This design was run with a modified .lib file in place of the original IHP SG13G2 PDK's. Gate delays, capacitances and power were changed (see the excerpt below), so these are not the results of the original IHP SG13G2. The PDK's .lef, .gds and wire RC files are unchanged.

`src/rtl/reg_file_dump_if.sv`:
```
// Word stream from the register-file dump sequencer to its consumer.
// Each word carries two packed register bytes plus the address of the low byte.
interface reg_file_dump_if #(
    parameter int ADDR_W = 4,
    parameter int DATA_W = 8
);
    logic                  out_valid;
    logic                  out_ready;
    logic [2*DATA_W-1:0]   out_data;
    logic [ADDR_W-1:0]     out_addr;
    logic                  out_single;
    logic                  out_last;

    modport master (
        output out_valid, out_data, out_addr, out_single, out_last,
        input  out_ready
    );

    modport slave (
        input  out_valid, out_data, out_addr, out_single, out_last,
        output out_ready
    );
endinterface

```
`src/rtl/reg_file_dump.sv`:
```
// Read-side sequencer for the register file: walks an inclusive, wrapping
// address range two entries at a time and streams packed words out.
module reg_file_dump #(
    parameter int ADDR_W = 4,
    parameter int DATA_W = 8
) (
    input  logic                clk,
    input  logic                reset,
    input  logic                start,
    input  logic [ADDR_W-1:0]   first_addr,
    input  logic [ADDR_W-1:0]   last_addr,
    output logic [ADDR_W-1:0]   ra1,
    output logic [ADDR_W-1:0]   ra2,
    input  logic [DATA_W-1:0]   rd1,
    input  logic [DATA_W-1:0]   rd2,
    output logic                busy,
    output logic                done,
    reg_file_dump_if.master     dump
);
    localparam int REM_W = ADDR_W + 1;

    typedef enum logic [1:0] {IDLE, FETCH, SEND, DONE} state_t;

    state_t              state, state_nxt;
    logic [ADDR_W-1:0]   cur;
    logic [ADDR_W-1:0]   span;
    logic [REM_W-1:0]    rem, len, rem_step, rem_after;
    logic                xfer;

    // Range length wraps through the top of the file, so last < first is legal.
    assign span      = last_addr - first_addr;
    assign len       = {1'b0, span} + REM_W'(1);
    assign rem_step  = (rem >= REM_W'(2)) ? REM_W'(2) : rem;
    assign rem_after = rem - rem_step;
    assign xfer      = dump.out_valid && dump.out_ready;

    assign ra1  = cur;
    assign ra2  = cur + ADDR_W'(1);
    assign busy = (state == FETCH) || (state == SEND);
    assign done = (state == DONE);

    // NOTE: state is updated with <= so every flop samples pre-edge values.
    always_ff @(posedge clk) begin
        if (!reset) state <= IDLE;
        else        state <= state_nxt;
    end

    // NOTE: state_nxt gets a default before the case so no latch is inferred.
    always_comb begin
        state_nxt = state;
        case (state)
            IDLE:    if (start) state_nxt = FETCH;
            FETCH:   state_nxt = SEND;
            SEND:    if (xfer) state_nxt = (rem_after == '0) ? DONE : FETCH;
            DONE:    state_nxt = IDLE;
            default: state_nxt = IDLE;
        endcase
    end

    always_ff @(posedge clk) begin
        if (!reset) begin
            cur             <= '0;
            rem             <= '0;
            dump.out_valid  <= 1'b0;
            dump.out_data   <= '0;
            dump.out_addr   <= '0;
            dump.out_single <= 1'b0;
            dump.out_last   <= 1'b0;
        end else begin
            case (state)
                IDLE: begin
                    if (start) begin
                        cur <= first_addr;
                        rem <= len;
                    end
                end
                FETCH: begin
                    // Snapshot taken here; later register writes cannot disturb this word.
                    dump.out_data   <= (rem == REM_W'(1)) ? {{DATA_W{1'b0}}, rd1} : {rd2, rd1};
                    dump.out_addr   <= cur;
                    dump.out_single <= (rem == REM_W'(1));
                    dump.out_last   <= (rem <= REM_W'(2));
                    dump.out_valid  <= 1'b1;
                end
                SEND: begin
                    if (xfer) begin
                        dump.out_valid <= 1'b0;
                        rem            <= rem_after;
                        if (rem_after != '0) cur <= cur + ADDR_W'(2);
                    end
                end
                default: ;
            endcase
        end
    end
endmodule

```
`src/flat_wrapper.sv`:
```
// flat-port wrapper written by rule: the top's interface ports become plain ports
module reg_file_dump_flat 
#(
    parameter int ADDR_W = 4,
    parameter int DATA_W = 8
)
  (clk, reset, start, first_addr, last_addr, ra1, ra2, rd1, rd2, busy, done, dump_out_valid, dump_out_data, dump_out_addr, dump_out_single, dump_out_last, dump_out_ready);
  reg_file_dump_if #(.ADDR_W(ADDR_W), .DATA_W(DATA_W)) dump_i ();
  input  logic clk;
  input  logic reset;
  input  logic start;
  input  logic [ADDR_W-1:0] first_addr;
  input  logic [ADDR_W-1:0] last_addr;
  output logic [ADDR_W-1:0] ra1;
  output logic [ADDR_W-1:0] ra2;
  input  logic [DATA_W-1:0] rd1;
  input  logic [DATA_W-1:0] rd2;
  output logic busy;
  output logic done;
  output wire logic [$bits(dump_i.out_valid)-1:0] dump_out_valid;
  output wire logic [$bits(dump_i.out_data)-1:0] dump_out_data;
  output wire logic [$bits(dump_i.out_addr)-1:0] dump_out_addr;
  output wire logic [$bits(dump_i.out_single)-1:0] dump_out_single;
  output wire logic [$bits(dump_i.out_last)-1:0] dump_out_last;
  input wire logic [$bits(dump_i.out_ready)-1:0] dump_out_ready;
  assign dump_out_valid = dump_i.out_valid;
  assign dump_out_data = dump_i.out_data;
  assign dump_out_addr = dump_i.out_addr;
  assign dump_out_single = dump_i.out_single;
  assign dump_out_last = dump_i.out_last;
  assign dump_i.out_ready = dump_out_ready;
  reg_file_dump #(.ADDR_W(ADDR_W), .DATA_W(DATA_W)) u_core (.clk(clk), .reset(reset), .start(start), .first_addr(first_addr), .last_addr(last_addr), .ra1(ra1), .ra2(ra2), .rd1(rd1), .rd2(rd2), .busy(busy), .done(done), .dump(dump_i));
endmodule
```
`config.mk`:
```
export PLATFORM = ihp-sg13g2
export DESIGN_NAME = reg_file_dump_flat
export DESIGN_NICKNAME = d
export VERILOG_FILES = /design/src/rtl/reg_file_dump_if.sv /design/src/rtl/reg_file_dump.sv /design/src/flat_wrapper.sv
export SDC_FILE = /design/constraint.sdc
export NUM_CORES = 1
export LEC_CHECK = 0
export ABC_CLOCK_PERIOD_IN_PS = 1040
export BUFFER_PORTS_ARGS = -buffer_cell sg13g2_buf_2
export CAP_MARGIN = 20
export CORE_ASPECT_RATIO = 0.7
export CORE_UTILIZATION = 53
export CTS_BUF_LIST = sg13g2_buf_4 sg13g2_buf_8
export DETAILED_ROUTE_END_ITERATION = 10
export LIB_FILES = /design/modified/sg13g2_stdcell_typ_1p20V_25C.lib
export PLACE_DENSITY = 0.83
export SYNTH_ARGS = -nofsm -noshare
export SYNTH_HDL_FRONTEND = slang
export SYNTH_SLANG_ARGS = --single-unit
export TNS_END_PERCENT = 20
```
`constraint.sdc`:
```
create_clock -name clk -period 1.04 [get_ports clk]
set_input_delay 0.208 -clock clk [delete_from_list [all_inputs] [get_ports clk]]
set_output_delay 0.208 -clock clk [all_outputs]
set_load 0.005 [all_outputs]
```
`ihp-sg13g2_excerpts/config.mk`:
```
# Excerpt of ihp-sg13g2/config.mk
# The design's config.mk overrides what is set with ?=.
export DONT_USE_CELLS += \
sg13g2_lgcp_1 \
sg13g2_sighold \
sg13g2_slgcp_1 \
sg13g2_dfrbp_2
export IO_PLACER_V ?= Metal2
export IO_PLACER_H ?= Metal3
export MIN_ROUTING_LAYER    ?= Metal2
export MAX_ROUTING_LAYER    ?= Metal5
```
`ihp-sg13g2_excerpts/tech.lef`:
```
# Excerpt of ihp-sg13g2/lef/sg13g2_tech.lef
LAYER Metal2
  TYPE ROUTING ;
  DIRECTION VERTICAL ;
  PITCH 0.48 ;
  WIDTH 0.20 ;
END Metal2
LAYER Metal3
  TYPE ROUTING ;
  DIRECTION HORIZONTAL ;
  PITCH 0.42 ;
  WIDTH 0.20 ;
END Metal3
LAYER Metal4
  TYPE ROUTING ;
  DIRECTION VERTICAL ;
  PITCH 0.48 ;
  WIDTH 0.20 ;
END Metal4
LAYER Metal5
  TYPE ROUTING ;
  DIRECTION HORIZONTAL ;
  PITCH 0.42 ;
  WIDTH 0.20 ;
END Metal5
# Excerpt of ihp-sg13g2/lef/sg13g2_stdcell.lef
SITE CoreSite
  CLASS CORE ;
  SIZE 0.48 BY 3.78 ;
END CoreSite
```
`ihp-sg13g2_excerpts/setRC.tcl`:
```
# Excerpt of ihp-sg13g2/setRC.tcl
# Resistance in kohm and capacitance in pF, per um of wire. Final timing uses extracted values instead.
set_layer_rc -layer Metal2 -resistance 2.53519E-03 -capacitance 1.69121E-04
set_layer_rc -layer Metal3 -resistance 1.54329E-03 -capacitance 1.82832E-04
set_layer_rc -layer Metal4 -resistance 6.31424E-04 -capacitance 1.66454E-04
set_layer_rc -layer Metal5 -resistance 6.84051E-04 -capacitance 8.57431E-05
set_wire_rc -signal -resistance 2.07259E-03 -capacitance 1.73072E-04
set_wire_rc -clock -resistance 2.48603E-03 -capacitance 1.44812E-04
```
`ihp-sg13g2_excerpts/modified/cells.lib`:
```
/* Modified .lib (not the original IHP SG13G2 values) */
/* Excerpt of the modified library that the flow read. It holds, for a selection of cell families,
   the type with the most instances after synthesis (run 1). It also covers part of the worst setup
   path after synthesis (run 1). Some of that path's arcs have their delay table, with only the
   index points near the path's slews and loads. Where several tables fit an arc's edges, the
   slowest sets its delay; tables that set no delay on this path are left out. The other tables are
   samples, cut to their first index points. Other cells, attributes and tables are omitted. */
/* /design/modified/sg13g2_stdcell_typ_1p20V_25C.lib (modified) */
library (sg13g2_stdcell_typ_1p20V_25C) {
  delay_model : table_lookup;
  capacitive_load_unit (1,pf);
  leakage_power_unit : "1pW";
  time_unit : "1ns";
  voltage_unit : "1V";
  input_threshold_pct_fall : 50;
  input_threshold_pct_rise : 50;
  nom_voltage : 1.2;
  output_threshold_pct_fall : 50;
  output_threshold_pct_rise : 50;
  slew_lower_threshold_pct_fall : 20;
  slew_lower_threshold_pct_rise : 20;
  slew_upper_threshold_pct_fall : 80;
  slew_upper_threshold_pct_rise : 80;
  power_lut_template (POWER_7x7ds1) {
    variable_1 : input_transition_time;
    variable_2 : total_output_net_capacitance;
  }
  lu_table_template (TIMING_DELAY_7x7ds1) {
    variable_1 : input_net_transition;
    variable_2 : total_output_net_capacitance;
  }
  power_lut_template (passive_POWER_7x1ds1) {
    variable_1 : input_transition_time;
  }
  cell (sg13g2_a21o_2) {
    area : 14.5152;
    pin (X) {
      direction : "output";
      function : "((A1*A2)+B1)";
      timing () {
        related_pin : "A1";
        timing_sense : positive_unate;
        timing_type : combinational;
        when : "!B1";
        cell_fall (TIMING_DELAY_7x7ds1) {
          index_1 ("0.0186, 0.0966, 0.174");
          index_2 ("0.001, 0.0468");
          values ( \
            "0.105713, 0.17509", \
            "0.133657, 0.203403", \
            "0.154437, 0.22555" \
          );
        }
      }
    }
    pin (A1) {
      direction : "input";
      capacitance : 0.00336253;
    }
    pin (A2) {
      direction : "input";
      capacitance : 0.00335516;
    }
    pin (B1) {
      direction : "input";
      capacitance : 0.00318829;
    }
  }
  cell (sg13g2_a21oi_1) {
    area : 9.072;
    cell_leakage_power : 82.4234;
    pin (Y) {
      direction : "output";
      function : "!((A1*A2)+B1)";
      internal_power () {
        related_pin : "B1";
        rise_power (POWER_7x7ds1) {
          index_1 ("0.0186, 0.0966");
          index_2 ("0.001, 0.0234");
          values ( \
            "0.00240321, 0.0028827", \
            "0.00233951, 0.00261601" \
          );
        }
      }
    }
    pin (A1) {
      direction : "input";
      capacitance : 0.00349615;
    }
    pin (A2) {
      direction : "input";
      capacitance : 0.00353741;
    }
    pin (B1) {
      direction : "input";
      capacitance : 0.00333882;
    }
  }
  cell (sg13g2_a21oi_2) {
    area : 14.5152;
    pin (Y) {
      direction : "output";
      function : "!((A1*A2)+B1)";
      timing () {
        related_pin : "B1";
        timing_sense : negative_unate;
        timing_type : combinational;
        when : "(A1 * !A2)";
        cell_rise (TIMING_DELAY_7x7ds1) {
          index_1 ("0.0186, 0.0966");
          index_2 ("0.001, 0.0468");
          values ( \
            "0.0365813, 0.16125", \
            "0.0601094, 0.193315" \
          );
        }
      }
    }
    pin (A1) {
      direction : "input";
      capacitance : 0.00674313;
    }
    pin (A2) {
      direction : "input";
      capacitance : 0.00705312;
    }
    pin (B1) {
      direction : "input";
      capacitance : 0.00654253;
    }
  }
  cell (sg13g2_a221oi_1) {
    area : 14.5152;
    pin (Y) {
      direction : "output";
      function : "!((A1*A2)+(B1*B2)+C1)";
      timing () {
        related_pin : "A2";
        timing_sense : negative_unate;
        timing_type : combinational;
        when : "(A1 * B1 * !B2 * !C1)";
        cell_rise (TIMING_DELAY_7x7ds1) {
          index_1 ("0.0186, 0.0966, 0.174");
          index_2 ("0.001, 0.0234, 0.039");
          values ( \
            "0.107945, 0.289634, 0.414513", \
            "0.135488, 0.318321, 0.443388", \
            "0.154199, 0.339632, 0.464899" \
          );
        }
      }
    }
    pin (A1) {
      direction : "input";
      capacitance : 0.0034412;
    }
    pin (A2) {
      direction : "input";
      capacitance : 0.00348287;
    }
    pin (B1) {
      direction : "input";
      capacitance : 0.00339245;
    }
    pin (B2) {
      direction : "input";
      capacitance : 0.00350388;
    }
    pin (C1) {
      direction : "input";
      capacitance : 0.00331284;
    }
  }
  cell (sg13g2_and2_1) {
    area : 9.072;
    cell_leakage_power : 64.6767;
    pin (X) {
      direction : "output";
      function : "(A*B)";
      timing () {
        related_pin : "A";
        timing_sense : positive_unate;
        timing_type : combinational;
        cell_rise (TIMING_DELAY_7x7ds1) {
          index_1 ("0.0186, 0.0966, 0.174");
          index_2 ("0.001, 0.0234, 0.039");
          values ( \
            "0.0590048, 0.120223, 0.159119", \
            "0.0876536, 0.149738, 0.188566", \
            "0.106454, 0.169274, 0.208303" \
          );
        }
      }
    }
    pin (A) {
      direction : "input";
      capacitance : 0.00292394;
    }
    pin (B) {
      direction : "input";
      capacitance : 0.00291654;
    }
  }
  cell (sg13g2_buf_1) {
    area : 7.2576;
    cell_leakage_power : 66.1902;
    pin (X) {
      direction : "output";
      function : "A";
      timing () {
        related_pin : "A";
        timing_sense : positive_unate;
        timing_type : combinational;
        cell_rise (TIMING_DELAY_7x7ds1) {
          index_1 ("0.0186, 0.0966");
          index_2 ("0.001, 0.0234, 0.039");
          values ( \
            "0.0402577, 0.0934052, 0.128702", \
            "0.0672092, 0.120875, 0.156229" \
          );
        }
      }
    }
    pin (A) {
      direction : "input";
      capacitance : 0.00233129;
    }
  }
  cell (sg13g2_dfrbpq_1) {
    area : 48.9888;
    cell_leakage_power : 316.52;
    pin (Q) {
      direction : "output";
      function : "IQ";
      timing () {
        related_pin : "CLK";
        timing_sense : non_unate;
        timing_type : rising_edge;
        cell_rise (TIMING_DELAY_7x7ds1) {
          index_1 ("0.0186, 0.0966");
          index_2 ("0.001, 0.0234, 0.039");
          values ( \
            "0.112545, 0.15952, 0.190708", \
            "0.139596, 0.186985, 0.218256" \
          );
        }
      }
    }
    pin (CLK) {
      direction : "input";
      capacitance : 0.00274198;
      internal_power () {
        rise_power (passive_POWER_7x1ds1) {
          index_1 ("0.0186, 0.0966, 0.174");
          values ( \
            "0.0129248, 0.0124728, 0.0125037" \
          );
        }
      }
    }
    pin (D) {
      direction : "input";
      capacitance : 0.00140542;
    }
    pin (RESET_B) {
      direction : "input";
      capacitance : 0.00503579;
    }
    ff (IQ,IQN) {
      clear : "RESET_B'";
      clocked_on : "CLK";
      next_state : "D";
    }
  }
  cell (sg13g2_inv_1) {
    area : 5.4432;
    cell_leakage_power : 43.4722;
    pin (Y) {
      direction : "output";
      function : "!(A)";
      timing () {
        related_pin : "A";
        timing_sense : negative_unate;
        timing_type : combinational;
        cell_rise (TIMING_DELAY_7x7ds1) {
          index_1 ("0.0186, 0.0966");
          index_2 ("0.001, 0.0234");
          values ( \
            "0.0125445, 0.0517871", \
            "0.0242984, 0.0777012" \
          );
        }
      }
    }
    pin (A) {
      direction : "input";
      capacitance : 0.0029248;
    }
  }
  cell (sg13g2_mux2_1) {
    area : 18.144;
    cell_leakage_power : 147.803;
    pin (X) {
      direction : "output";
      function : "(!S*A0)+(S*A1)";
      timing () {
        related_pin : "A0";
        timing_sense : positive_unate;
        timing_type : combinational;
        cell_rise (TIMING_DELAY_7x7ds1) {
          index_1 ("0.0186, 0.0966");
          index_2 ("0.001, 0.0234, 0.039");
          values ( \
            "0.0590995, 0.111927, 0.145133", \
            "0.0856657, 0.138743, 0.172021" \
          );
        }
      }
      internal_power () {
        related_pin : "S";
        rise_power (POWER_7x7ds1) {
          index_1 ("0.0186, 0.0966, 0.174");
          index_2 ("0.001, 0.0234, 0.039");
          values ( \
            "0.015249, 0.0158884, 0.0159346", \
            "0.0150955, 0.0157025, 0.0158006", \
            "0.0150431, 0.0155311, 0.0156346" \
          );
        }
      }
    }
    pin (A0) {
      direction : "input";
      capacitance : 0.00275274;
    }
    pin (A1) {
      direction : "input";
      capacitance : 0.00285576;
    }
    pin (S) {
      direction : "input";
      capacitance : 0.00499981;
    }
  }
  cell (sg13g2_nand2_1) {
    area : 7.2576;
    cell_leakage_power : 58.4968;
    pin (Y) {
      direction : "output";
      function : "!(A*B)";
    }
    pin (A) {
      direction : "input";
      capacitance : 0.00282821;
    }
    pin (B) {
      direction : "input";
      capacitance : 0.00291856;
    }
  }
  cell (sg13g2_nand3_1) {
    area : 9.072;
    pin (Y) {
      direction : "output";
      function : "!(A*B*C)";
      timing () {
        related_pin : "C";
        timing_sense : negative_unate;
        timing_type : combinational;
        cell_fall (TIMING_DELAY_7x7ds1) {
          index_1 ("0.0186, 0.0966");
          index_2 ("0.001, 0.0234");
          values ( \
            "0.0480069, 0.161711", \
            "0.06963, 0.187961" \
          );
        }
      }
    }
    pin (A) {
      direction : "input";
      capacitance : 0.00282217;
    }
    pin (B) {
      direction : "input";
      capacitance : 0.0029493;
    }
    pin (C) {
      direction : "input";
      capacitance : 0.00291959;
    }
  }
  cell (sg13g2_nor2_1) {
    area : 7.2576;
    cell_leakage_power : 43.1202;
    pin (Y) {
      direction : "output";
      function : "!(A+B)";
      timing () {
        related_pin : "A";
        timing_sense : negative_unate;
        timing_type : combinational;
        cell_rise (TIMING_DELAY_7x7ds1) {
          index_1 ("0.0186, 0.0966, 0.174");
          index_2 ("0.001, 0.0234, 0.039");
          values ( \
            "0.0234908, 0.0968335, 0.14711", \
            "0.0367419, 0.114262, 0.164708", \
            "0.0439421, 0.12947, 0.180559" \
          );
        }
      }
    }
    pin (A) {
      direction : "input";
      capacitance : 0.00301027;
    }
    pin (B) {
      direction : "input";
      capacitance : 0.00288987;
    }
  }
  cell (sg13g2_o21ai_1) {
    area : 9.072;
    cell_leakage_power : 79.7832;
    pin (Y) {
      direction : "output";
      function : "!((A1+A2)*B1)";
      timing () {
        related_pin : "B1";
        timing_sense : negative_unate;
        timing_type : combinational;
        when : "(!A1 * A2)";
        cell_fall (TIMING_DELAY_7x7ds1) {
          index_1 ("0.0186, 0.0966");
          index_2 ("0.001, 0.0234, 0.039");
          values ( \
            "0.0262579, 0.107862, 0.163129", \
            "0.0441341, 0.141818, 0.197917" \
          );
        }
      }
    }
    pin (A1) {
      direction : "input";
      capacitance : 0.0047876;
    }
    pin (A2) {
      direction : "input";
      capacitance : 0.00474365;
    }
    pin (B1) {
      direction : "input";
      capacitance : 0.00455767;
    }
  }
  cell (sg13g2_or3_1) {
    area : 12.7008;
    cell_leakage_power : 73.1538;
    pin (X) {
      direction : "output";
      function : "(A+B+C)";
      timing () {
        related_pin : "A";
        timing_sense : positive_unate;
        timing_type : combinational;
        cell_rise (TIMING_DELAY_7x7ds1) {
          index_1 ("0.0186, 0.0966, 0.174");
          index_2 ("0.001, 0.0234");
          values ( \
            "0.0380883, 0.0779962", \
            "0.0622108, 0.102351", \
            "0.078611, 0.119396" \
          );
        }
      }
    }
    pin (A) {
      direction : "input";
      capacitance : 0.00329467;
    }
    pin (B) {
      direction : "input";
      capacitance : 0.00321009;
    }
    pin (C) {
      direction : "input";
      capacitance : 0.00305191;
    }
  }
  cell (sg13g2_tiehi) {
    area : 7.2576;
    cell_leakage_power : 44.7109;
    pin (L_HI) {
      direction : "output";
      function : "1";
    }
  }
  cell (sg13g2_xnor2_1) {
    area : 14.5152;
    cell_leakage_power : 109.07;
    pin (Y) {
      direction : "output";
      function : "!(A^B)";
      timing () {
        related_pin : "A";
        timing_sense : non_unate;
        timing_type : combinational;
        cell_rise (TIMING_DELAY_7x7ds1) {
          index_1 ("0.0186, 0.0966, 0.174");
          index_2 ("0.001, 0.0234, 0.039");
          values ( \
            "0.0446048, 0.15286, 0.226605", \
            "0.067189, 0.179238, 0.253281", \
            "0.0812187, 0.202021, 0.276703" \
          );
        }
      }
    }
    pin (A) {
      direction : "input";
      capacitance : 0.00612775;
    }
    pin (B) {
      direction : "input";
      capacitance : 0.00554626;
    }
  }
}
```
(results with the modified .lib)
Word-level counts from Yosys, hierarchy flattened --
Cells that the tools add are included.
Cells by class: equality and inequality tests 7, multiplexer cells 15, reductions and logical operators 11, $lt $le $gt $ge 2, add/subtract/negate cells 5
Operators by type and width (count):
- $mux 16 | 1
- $mux 5 | 3
- $mux 4 | 3
- $pmux 5 s2 | 1
- $pmux 2 s4 | 1
- $pmux 4 s2 | 1
- $mux 2 | 3
- $add 4x1->5 const B | 1
- $eq 5x1->1 const B | 1
- $ge 5x2->1 const B | 1
- $le 5x2->1 const B | 1
- $logic_not 5->1 | 1
- $reduce_bool 5->1 | 1
- $sub 5x5->5 | 1
- $add 4x1->4 const B | 1
- $add 4x2->4 const B | 1
- $eq 2x2->1 const B | 2
- $ne 2x2->1 const B | 2
- $reduce_and 2->1 | 2
- $reduce_and 4->1 | 1
- $reduce_bool 2->1 | 2
- $sub 4x4->4 | 1
- $reduce_and 3->1 | 1
- $eq 2x1->1 const B | 1
- other kinds (6) | 6
Storage, ports and cells: input port bits 28, register bits after elaboration 34

Depth between registers and ports, before layout --
Gate-level depths: netlist (run 1).
word-level depth 7, depth in mapped cells 7, gate-level depth less buffers 5

Worst setup path before layout (run 1) --
Ideal clock, no wire load.
kind in2reg, start point input port dump_out_ready, end point register u_core.cur[1], in the netlist u_core.ra1[1], stages 5, slack 232 ps, buffers on the path 0, library setup time 98 ps, data arrival time 710 ps, cell sequence nand3_1 > a21o_2 > a21oi_2 > o21ai_1 > a221oi_1
On the way: longest elaborated chain between the ends 3
Ends and longest elaborated chain:
- from (decl) | RTL line flat_wrapper.sv:25 | input wire logic [$bits(dump_i.out_ready)-1:0] dump_out_ready;
- $logic_and 1x1->1 | RTL line reg_file_dump.sv:35 | assign xfer = dump.out_valid && dump.out_ready;
- $ne 2x1->1 (no source line)
- $reduce_and 4->1 (no source line)
- to (signal assigned) | RTL line reg_file_dump.sv:73 | cur <= first_addr;
- to (signal assigned) | RTL line reg_file_dump.sv:89 | if (rem_after != '0) cur <= cur + ADDR_W'(2);
- to (decl) | RTL line reg_file_dump.sv:25 | logic [ADDR_W-1:0] cur;
Every way passes these cells. A chain may end at the register's enable or synchronous reset.

Worst setup path after layout (run 1) --
start point register u_core.state[1], end point register u_core.cur[1], in the netlist u_core.ra1[1]
On the way: longest elaborated chain between the ends 3, elaborated cells between the ends (all ways) 8
Ends and longest elaborated chain:
- from (decl) | RTL line reg_file_dump.sv:24 | state_t state, state_nxt;
- from (signal assigned) | RTL line reg_file_dump.sv:45 | else state <= state_nxt;
- $eq 2x2->1 / $logic_not 2->1 (equally long branches) | RTL line reg_file_dump.sv:70 | case (state)
- $ne 2x2->1 (no source line) (tied with other cells)
- $reduce_and 4->1 (no source line)
Parallel ways exist; a longest one is shown, timed or not.

Use of the excerpt's cells after synthesis (run 1) --
Instances and area:
- dfrbpq_1 | count 34, total area 1665.6 µm²
- nor2_1 | count 22, total area 159.7 µm²
- a21oi_1 | count 18, total area 163.3 µm²
- o21ai_1 | count 15, total area 136.1 µm²
- and2_1 | count 13, total area 117.9 µm²
- nand2_1 | count 12, total area 87.1 µm²
- mux2_1 | count 11, total area 199.6 µm²
- xnor2_1 | count 6, total area 87.1 µm²
- nand3_1 | count 6, total area 54.4 µm²
- inv_1 | count 5, total area 27.2 µm²
- buf_1 | count 4, total area 29.0 µm²
- a21oi_2 | count 3, total area 43.5 µm²
- a221oi_1 | count 3, total area 43.5 µm²
- a21o_2 | count 1, total area 14.5 µm²
- or3_1 | count 1, total area 12.7 µm²
- tiehi | count 1, total area 7.3 µm²
- types not in the excerpt (11) | count 43, total area 451.4 µm²
- all cells | count 198, total area 3300.0 µm²

Slew, load and delay along the worst setup path after synthesis (run 1) --
Ideal clock, no wire load.
Start of the path: kind in2reg, input arrival 0.2080 ns
Arc by arc:
- nand3_1 | pins C -> Y, transitions rise -> fall, input slew 0.0000 ns, load 0.0102 pF, cell delay 0.0891 ns
- a21o_2 | pins A1 -> X, transitions fall -> fall, input slew 0.0952 ns, load 0.0194 pF, cell delay 0.1612 ns
- a21oi_2 | pins B1 -> Y, transitions fall -> rise, input slew 0.0501 ns, load 0.0142 pF, cell delay 0.0831 ns
- o21ai_1 | pins B1 -> Y, transitions rise -> fall, input slew 0.0803 ns, load 0.0034 pF, cell delay 0.0506 ns
- a221oi_1 | pins A2 -> Y, transitions fall -> rise, input slew 0.0376 ns, load 0.0014 pF, cell delay 0.1179 ns
At the end point: data arrival time 0.7099 ns, data required time 0.9422 ns, slack 0.2323 ns

(results with the modified .lib)
==> metrics.txt, run 1 <==
filler instances 301; P&R area growth vs syn 28.8%; Final WS setup 0.136 ns; worst-path cell chain nand3_1, a21o_2, a21oi_2, o21ai_1, a221oi_1; effective utilization at floorplan 54.9%; Ys Warns 1; clk sinks 34; die width 129 µm; Pleak 93.3 nW; Vias/cell 5.24; initial antenna violation count 0; Antenna Nets Post-Route 0; placed cells 294; post-DP HPWL 5150 µm; CTS H-tree lvls 3; syn avg cell area 16.7 µm²; Slowest Stage Delay on Critical Path 0.19 ns; fraction of layout cells with a size suffix above 1 23.9%; Mapped Area 3300 µm²; Synth top cells by count 34 x dfrbpq_1, 22 x nor2_1, 18 x a21oi_1, 15 x o21ai_1, 13 x and2_1; Diodes inserted 0; routed via count 1618; Die H 101 µm; simple-gate share of the synthesized area 19.7%; CTS buffer count 9; tapcell count 0; min cycle time layout 0.904 ns; Placer Congestion 0.547; drt initial violations 63; drt drc 0; multiplexer share of the synthesized area 6.05%; Post-Route WL 6390 µm; synth unique cells 27; Core Area 6010 µm²; CTS Hold Bufs 0; ranking of synthesized cells by area dfrbpq_1 50%, mux2_1 6.0%, a21oi_1 4.9%, nor2_1 4.8%, o21ai_1 4.1%; average routed wire per standard cell 20.7 µm; Peak VDD IR 0.00960 V; final period utilization 86.9%; RSZ-0062 raised after global routing false; Boundary Pins 61; top-count cell post-synth dfrbpq_1; compound-gate portion of the synthesized area 16.6%; die area 13100 µm²; CP Launch Type register; CP arrival 0.98 ns; prevailing post-synth register cell dfrbpq_1; gr ovfl total 0; Slew @ Worst Pin 0.301 ns; Cell Count, Final, Fillers Out 309; XOR/XNOR share of the synthesized area 3.52%; CP max FO 8; final slew viol count 0; max-fanout violation count 0; clk slew on worst S/H paths 0.03 ns; global-route wire length before repair 10300 µm; Setup crit end kind register; f_max 1.11 GHz; Synth area leader dfrbpq_1; status completed; I/O Buffers 60; Core Rows 17; register area share after synthesis 50.5%; vias in the first global route 1733; area occupied by multi-input gates 1520 µm²; clock buffer depth 2; CTS tree done; GRT Resource Usage Total 6.99%; Max-Cap Viols 0; Post-Synthesis Cells 198; Seq. cell area 1670 µm²; First-pass DRT Iterations 4; Final Setup Violations 0; Post-CTS Resized 0; PwrDens 811 nW/µm²; pre-CTS WS 0.0828 ns; slowest stage cell on the critical path dfrbpq_1; Final #Nets 333; main combinational cell family by area after synthesis simple AND/OR/NAND/NOR gates; Synth Register Bits 34; post-layout util 70.6%; count of final hold-check violations 0; TNS Setup 0 ns; Worst-Skew Late Latency 0.17 ns; largest net degree at the start of global routing 9; clk_skew 0.00282 ns; Post-CTS Setup Bufs 0; WP data required 1.12 ns; share of the synthesized area in the top cell type 50.5%; Crit Path Category reg -> reg; CTS root buf buf_4; worst min path class in -> reg; Max-slew headroom 88.0%
[metal layers]
metal | routed length [µm] | vias up | part of all wire [%] | track usage [%]
Metal3 | 3130 | 24 | 49 | 12.9
Metal2 | 3130 | 694 | 49 | 15.2
Metal5 | 39 | - | 0.61 | 0
Metal4 | 91 | 4 | 1.4 | 0
Metal1 | - | 896 | - | -
[per-stage QoR]
| stage | power [mW] | instance area (µm²) | hold slack, ns |
|---|---|---|---|
| after floorplan | 2.56 | 3540 | 0.195 |
| after global placement | 2.73 | 4090 | 0.203 |
| after detailed placement | 2.74 | 4090 | 0.208 |
| after CTS | 3.46 | 4250 | 0.159 |
| after global routing | 3.58 | 4250 | 0.152 |
| final | 3.44 | 4250 | 0.170 |
[worst max-delay path: cells and delay by family, from the launching register on]
family             cells  cell delay (ns)
and+or+nand+nor        1             0.13
DFF                    1             0.19
AOI/OAI and AO/OA      4             0.49
[worst paths after layout]
kind	from	to	slack, ns	cells past startpoint
max	u_core.state[1]	u_core.ra1[1]	0.14	5
min	rd2[1]	u_core.dump.out_data[9]	0.17	3
max reg2reg	u_core.state[1]	u_core.ra1[1]	0.14	5
min reg2reg	u_core.dump.out_single	u_core.dump.out_single	0.21	2
[flip-flops by register name (all words and copies together) (netlist names)]
name,flops
u_core.ra1,4
u_core.state,2
u_core.dump.out_last,1
u_core.rem,5
u_core.dump.out_addr,4
u_core.dump.out_single,1
u_core.dump.out_valid,1
u_core.dump.out_data,16
[layout make-up]
type                    count  area share [%]
flip-flops and latches     34            39.2
clock inverters             6           0.769
tie cells                  34            5.81
clock buffers               9            3.07
inverters                   5           0.640
multi-input cells         149            35.7
repair buffers             72            14.9
[cells by family after synthesis]
group                  after synthesis
flip-flops                          34
AO/OA/AOI/OAI                       53
XOR/XNOR                             8
AND/OR/NAND/NOR                     77
other                                1
multiplexers                        11
buffers and inverters               14
[layout by cell type, fill, tap and decap left out, types with 12 or more instances in the layout]
cell type	count
a21oi_1	18
nor2_1	22
tiehi	34
nand2_1	12
dfrbpq_1	34
o21ai_1	15
buf_1	12
and2_1	13
buf_2	60
[report_power, final]
| group | internal, mW | switching, mW |
|---|---|---|
| logic | 0.248 | 0.229 |
| clock network | 0.408 | 0.315 |
| registers | 2.19 | 0.0511 |
| total | 2.85 | 0.594 |
(Power assumes the default switching activity.)
==> run 2, diff against run 1 <==
--- a/config.mk
+++ b/config.mk
@@ -12,8 +12,10 @@
 export CORE_UTILIZATION = 53
 export CTS_BUF_LIST = sg13g2_buf_4 sg13g2_buf_8
 export DETAILED_ROUTE_END_ITERATION = 10
+export GPL_ROUTABILITY_DRIVEN = 0
 export LIB_FILES = /design/modified/sg13g2_stdcell_typ_1p20V_25C.lib
 export PLACE_DENSITY = 0.83
+export RECOVER_POWER = 50
 export SYNTH_ARGS = -nofsm -noshare
 export SYNTH_HDL_FRONTEND = slang
 export SYNTH_SLANG_ARGS = --single-unit
(results with the modified .lib)
==> run 2 against run 1 <==
Setup slack got worse by 0.015 ns. Critical endpoint unchanged. Largest cell class unchanged. Sequential share of layout area is 0.54 points higher. Total power decreased by 0.43%. Clock-buffer cell count stayed put. Maximum frequency is 1.7% lower. Critical path type unchanged. Non-clock buffer count is the same. First-iteration DRC count grew 13%.
==> metrics.txt, run 2 (same netlist as run 1, synthesis figures left out) <==
WP data required 1.12 ns (about the same); clk slew on worst S/H paths 0.03 ns (about the same); CTS Hold Bufs 0 (unchanged); Worst-Skew Late Latency 0.18 ns (about the same); tapcell count 0 (unchanged); post-layout util 69.7% (-0.97 points); Boundary Pins 61 (unchanged); Largest regs u_core.dump.out_data x16, u_core.rem x5; clk_skew 0.00281 ns (-0.0000175 ns); final slew viol count 0 (unchanged); max-fanout violation count 0 (unchanged); Hold Path Cell Cnt 3 (unchanged); R2R depth 5 (unchanged); CP arrival 1.00 ns (+0.02 ns); leading cell type in the layout, fill and taps excluded buf_1; routed via count 1609 (-0.56%); Setup crit start u_core.state[1]; die width 129 µm (unchanged); status completed; Final WS setup 0.121 ns (-0.0153 ns); Post-Route WL 6370 µm (-0.31%); final period utilization 88.4% (+1.5 points); CP Launch Type register; I/O Buffers 60 (unchanged); Max-Cap Viols 0 (unchanged); Post-CTS Setup Bufs 0 (unchanged); pre-CTS WS 0.0828 ns (unchanged); Reg-to-Reg Start u_core.state[1]; CTS buffer count 9 (unchanged); placed cells 294 (unchanged); Diodes inserted 0 (unchanged); global-route wire length before repair 10300 µm (unchanged); TNS Setup 0 ns (unchanged); Post-CTS Resized 0 (unchanged); Sw Share 17.3% (+0.081 points); GRT Resource Usage Total 6.99% (unchanged); min cycle time layout 0.919 ns (+0.0153 ns); area occupied by multi-input gates 1510 µm² (-0.48%); Final Setup Violations 0 (unchanged); drt drc 0 (unchanged); clk sinks 34 (unchanged); vias in the first global route 1733 (unchanged); CTS tree done; Vias/cell 5.21 (-0.56%); initial antenna violation count 0 (unchanged); effective utilization at floorplan 54.9% (unchanged); CTS root buf buf_4; gr ovfl total 0 (unchanged); PwrDens 818 nW/µm² (+0.95%); die area 13100 µm² (unchanged); f_max 1.09 GHz (-1.7%); CP max FO 8 (unchanged); Seq. cell area 1670 µm² (unchanged); WHS 0.169 ns (-0.00156 ns); CTS H-tree lvls 3 (unchanged); Pleak 91.7 nW (-1.7%); Net Sw Power 0.594 mW (about the same); drt initial violations 71 (+13%); filler instances 322 (+7.0%); First-pass DRT Iterations 4 (unchanged); Gate power share 13.4% (-0.4 points); max reg flops 16 (unchanged); Core Area 6010 µm² (unchanged); clock buffer depth 2 (unchanged); Crit Path Category reg -> reg; cell-internal power 2.84 mW (-0.53%); most used cells in the layout excluding fill and tap cells 40 x buf_1, 34 x dfrbpq_1, 34 x tiehi; Die H 101 µm (unchanged); average routed wire per standard cell 20.6 µm (-0.31%); worst min path class in -> reg; Setup crit end kind register; post-DP HPWL 5150 µm (unchanged); hold path start rd2[1]; Biggest register u_core.dump.out_data; fraction of layout cells with a size suffix above 1 14.2% (-9.7 points); Max-slew headroom 88.0% (about the same); Final #Nets 333 (unchanged); largest net degree at the start of global routing 9 (unchanged); Cell Count, Final, Fillers Out 309 (unchanged); RSZ-0062 raised after global routing false; Slew @ Worst Pin 0.301 ns (-0.000125 ns); Peak VDD IR 0.00959 V (about the same); Core Rows 17 (unchanged); count of final hold-check violations 0 (unchanged); P&R area growth vs syn 27.0%; fraction of power consumed by the clock network 21.1% (about the same); Antenna Nets Post-Route 0 (unchanged); sequential power share 65.4% (+0.2 points)
run 2: area by class of cell:
type	count	area share [%]
clock buffers	9	3.12
clock inverters	6	0.779
inverters	5	0.649
multi-input cells	149	36.0
flip-flops and latches	34	39.7
tie cells	34	5.89
repair buffers	72	13.9
run 2: worst max-delay path, cell delays in order (launching register included):
cell      delay [ns]
dfrbpq_1        0.19
nand3_1         0.13
a21o_1          0.19
a21oi_2         0.12
o21ai_1         0.06
a221oi_1        0.13
run 2: per-layer routing:
metal | routed length, µm | GRT usage, %
Metal2 | 3140 | 15.2
Metal3 | 3160 | 12.9
Metal4 | 55 | 0
Metal5 | 7 | 0
run 2: path summary, 6_finish.rpt:
kind,end,slack (ns)
setup / recovery,u_core.ra1[1],0.12
setup reg to reg,u_core.ra1[1],0.12
hold / removal,u_core.dump.out_data[9],0.17
hold reg to reg,u_core.dump.out_single,0.21
run 2: power groups by stage:
stage,registers (mW),logic (mW),clock network [mW]
2_1_floorplan,2.25,0.310,0
3_3_place_gp,2.26,0.466,0
3_5_place_dp,2.26,0.472,0
4_1_cts,2.24,0.475,0.743
5_1_grt,2.25,0.509,0.801
6_report,2.24,0.461,0.725
run 2: stage by stage:
step / total power [mW] / area, µm²
floorplan: 2.56 / 3540
global placement: 2.73 / 4090
detailed placement: 2.74 / 4090
CTS: 3.46 / 4250
global route: 3.56 / 4190
finish: 3.43 / 4190
==> run 3, diff against run 2 <==
--- a/config.mk
+++ b/config.mk
@@ -6,15 +6,15 @@
 export NUM_CORES = 1
 export LEC_CHECK = 0
 export ABC_CLOCK_PERIOD_IN_PS = 1040
-export BUFFER_PORTS_ARGS = -buffer_cell sg13g2_buf_2
 export CAP_MARGIN = 20
 export CORE_ASPECT_RATIO = 0.7
-export CORE_UTILIZATION = 53
+export CORE_UTILIZATION = 55
 export CTS_BUF_LIST = sg13g2_buf_4 sg13g2_buf_8
 export DETAILED_ROUTE_END_ITERATION = 10
+export DONT_BUFFER_PORTS = 1
 export GPL_ROUTABILITY_DRIVEN = 0
 export LIB_FILES = /design/modified/sg13g2_stdcell_typ_1p20V_25C.lib
-export PLACE_DENSITY = 0.83
+export PLACE_DENSITY = 0.73
 export RECOVER_POWER = 50
 export SYNTH_ARGS = -nofsm -noshare
 export SYNTH_HDL_FRONTEND = slang
(results with the modified .lib)
==> run 3 against run 2 <==
Via count down 4.1%. Wire length up 5.0%. First-iteration DRC count up 20%. Critical endpoint unchanged.
==> metrics.txt, run 3 (same netlist as run 1, synthesis figures left out) <==
Boundary Pins 61 (unchanged); Crit Path Category reg -> reg; Top delay family on crit path compound AO/OA/AOI/OAI gates; Antenna Nets Post-Route 0 (unchanged); max reg flops 16 (unchanged); CTS H-tree lvls 3 (unchanged); CP max FO 8 (unchanged); global-route wire length before repair 10500 µm (+2.2%); Pleak 100 nW (+9.0%); Metal3 WL post-DR 3070 µm (-2.9%); Core Rows 16 (-1); Final Setup Violations 0 (unchanged); die width 128 µm (-1.3%); CTS root buf buf_4; die area 12700 µm² (-2.5%); Slew @ Worst Pin 0.310 ns (+0.00985 ns); PwrDens 907 nW/µm² (+11%); most used cells in the layout excluding fill and tap cells 34 x dfrbpq_1, 34 x tiehi, 22 x nor2_1; Post-DP Area 3530 µm² (-13%); CP arrival 0.96 ns (-0.04 ns); CTS tree done; effective utilization at floorplan 59.2% (+4.3 points); CP Launch Type register; Seq. cell area 1670 µm² (unchanged); First-pass DRT Iterations 4 (unchanged); fraction of layout cells with a size suffix above 1 5.24% (-9.0 points); drt initial violations 85 (+20%); Peak VDD IR 0.0114 V (+18%); Biggest register u_core.dump.out_data; Largest regs u_core.dump.out_data x16, u_core.rem x5; Worst-Skew Late Latency 0.17 ns (about the same); clk slew on worst S/H paths 0.03 ns (about the same); cell area after layout 3700 µm² (-12%); worst min path class in -> reg; Max-slew headroom 87.6% (-0.39 points); min cycle time layout 0.887 ns (-0.0327 ns); final slew viol count 0 (unchanged); final period utilization 85.3% (-3.1 points); P&R area growth vs syn 12.0%; Vias/cell 6.22 (+19%); drt drc 0 (unchanged); largest net degree at the start of global routing 15 (+6); slowest stage cell on the critical path dfrbpq_1; count of final hold-check violations 0 (unchanged); Final #Nets 272 (-18%); Max-Cap Viols 0 (unchanged); clk_skew 0.00387 ns (+0.00107 ns); average routed wire per standard cell 27.0 µm (+31%); initial antenna violation count 0 (unchanged); Setup crit end kind register; CTS Hold Bufs 0 (unchanged); Slowest Stage Delay on Critical Path 0.19 ns (about the same); post-layout util 66.3% (-3.4 points); status completed; vias in the first global route 1520 (-12%); Post-Route WL 6690 µm (+5.0%); I/O Buffers 0 (-100%); area occupied by multi-input gates 1510 µm² (+0.36%); filler instances 259 (-20%); clock buffer depth 2 (unchanged); clk sinks 34 (unchanged); CTS buffer count 9 (unchanged); TNS Setup 0 ns (unchanged); Post-CTS Resized 0 (unchanged); f_max 1.13 GHz (+3.7%); Diodes inserted 0 (unchanged); routed via count 1543 (-4.1%); WP data required 1.11 ns (about the same); Core Area 5570 µm² (-7.3%); worst-path cell chain nand3_1, a21o_1, a21oi_2, o21ai_1, a221oi_1; post-DP HPWL 5470 µm (+6.3%); RSZ-0062 raised after global routing false; gr ovfl total 0 (unchanged); tapcell count 0 (unchanged); Metal4 wire length 187 µm (+240%); Buf/Inv on CP 0 (unchanged); Post-CTS Setup Bufs 0 (unchanged); Routed Metal2 length 3430 µm (+9.1%); GRT Resource Usage Total 7.61% (+0.62 points); Die H 99.8 µm (-1.2%); max-fanout violation count 0 (unchanged)
==> run 3: cell types whose count changed in the layout (fill, tap and decap cells not counted) <==
cell | previous run | this run
buf_2 | 32 | 0
buf_1 | 40 | 11
a21oi_1 | 19 | 18
a21oi_2 | 2 | 3
==> run 3: layout make-up <==
class | count | area share, %
multi-input cells | 149 | 40.9
tie cells | 34 | 6.68
inverters | 5 | 0.736
clock buffers | 9 | 3.53
flip-flops and latches | 34 | 45.1
clock inverters | 6 | 0.884
repair buffers | 11 | 2.16
==> run 3: routing by layer <==
metal,vias up,global-route usage [%],share of wire (%)
Metal5,-,0,0
Metal1,774,-,-
Metal2,722,19.7,51
Metal4,0,0,2.8
Metal3,47,11.8,46
==> run 3: worst paths after layout <==
kind | startpoint | cells after the start | slack [ns] | to
max reg2reg | u_core.state[1] | 5 | 0.15 | u_core.ra1[1]
min | reset | 1 | 0.11 | u_core.dump.out_data[3]
max | u_core.state[1] | 5 | 0.15 | u_core.ra1[1]
min reg2reg | u_core.dump.out_single | 2 | 0.22 | u_core.dump.out_single
==> run 3: power breakdown <==
group,switching (mW),total [mW],internal (mW)
clock network,0.323,0.732,0.409
logic,0.196,0.366,0.170
registers,0.0616,2.25,2.19
==> run 3: per-stage QoR <==
stage / instances / setup WS [ns] / hold WS (ns) / total power [mW]
floorplan: 231 / 0.232 / 0.195 / 2.56
global placement: 233 / 0.189 / 0.218 / 2.62
detailed placement: 233 / 0.178 / 0.221 / 2.64
CTS: 248 / 0.155 / 0.116 / 3.36
global route: 248 / 0.0603 / 0.106 / 3.47
finish: 248 / 0.153 / 0.112 / 3.35
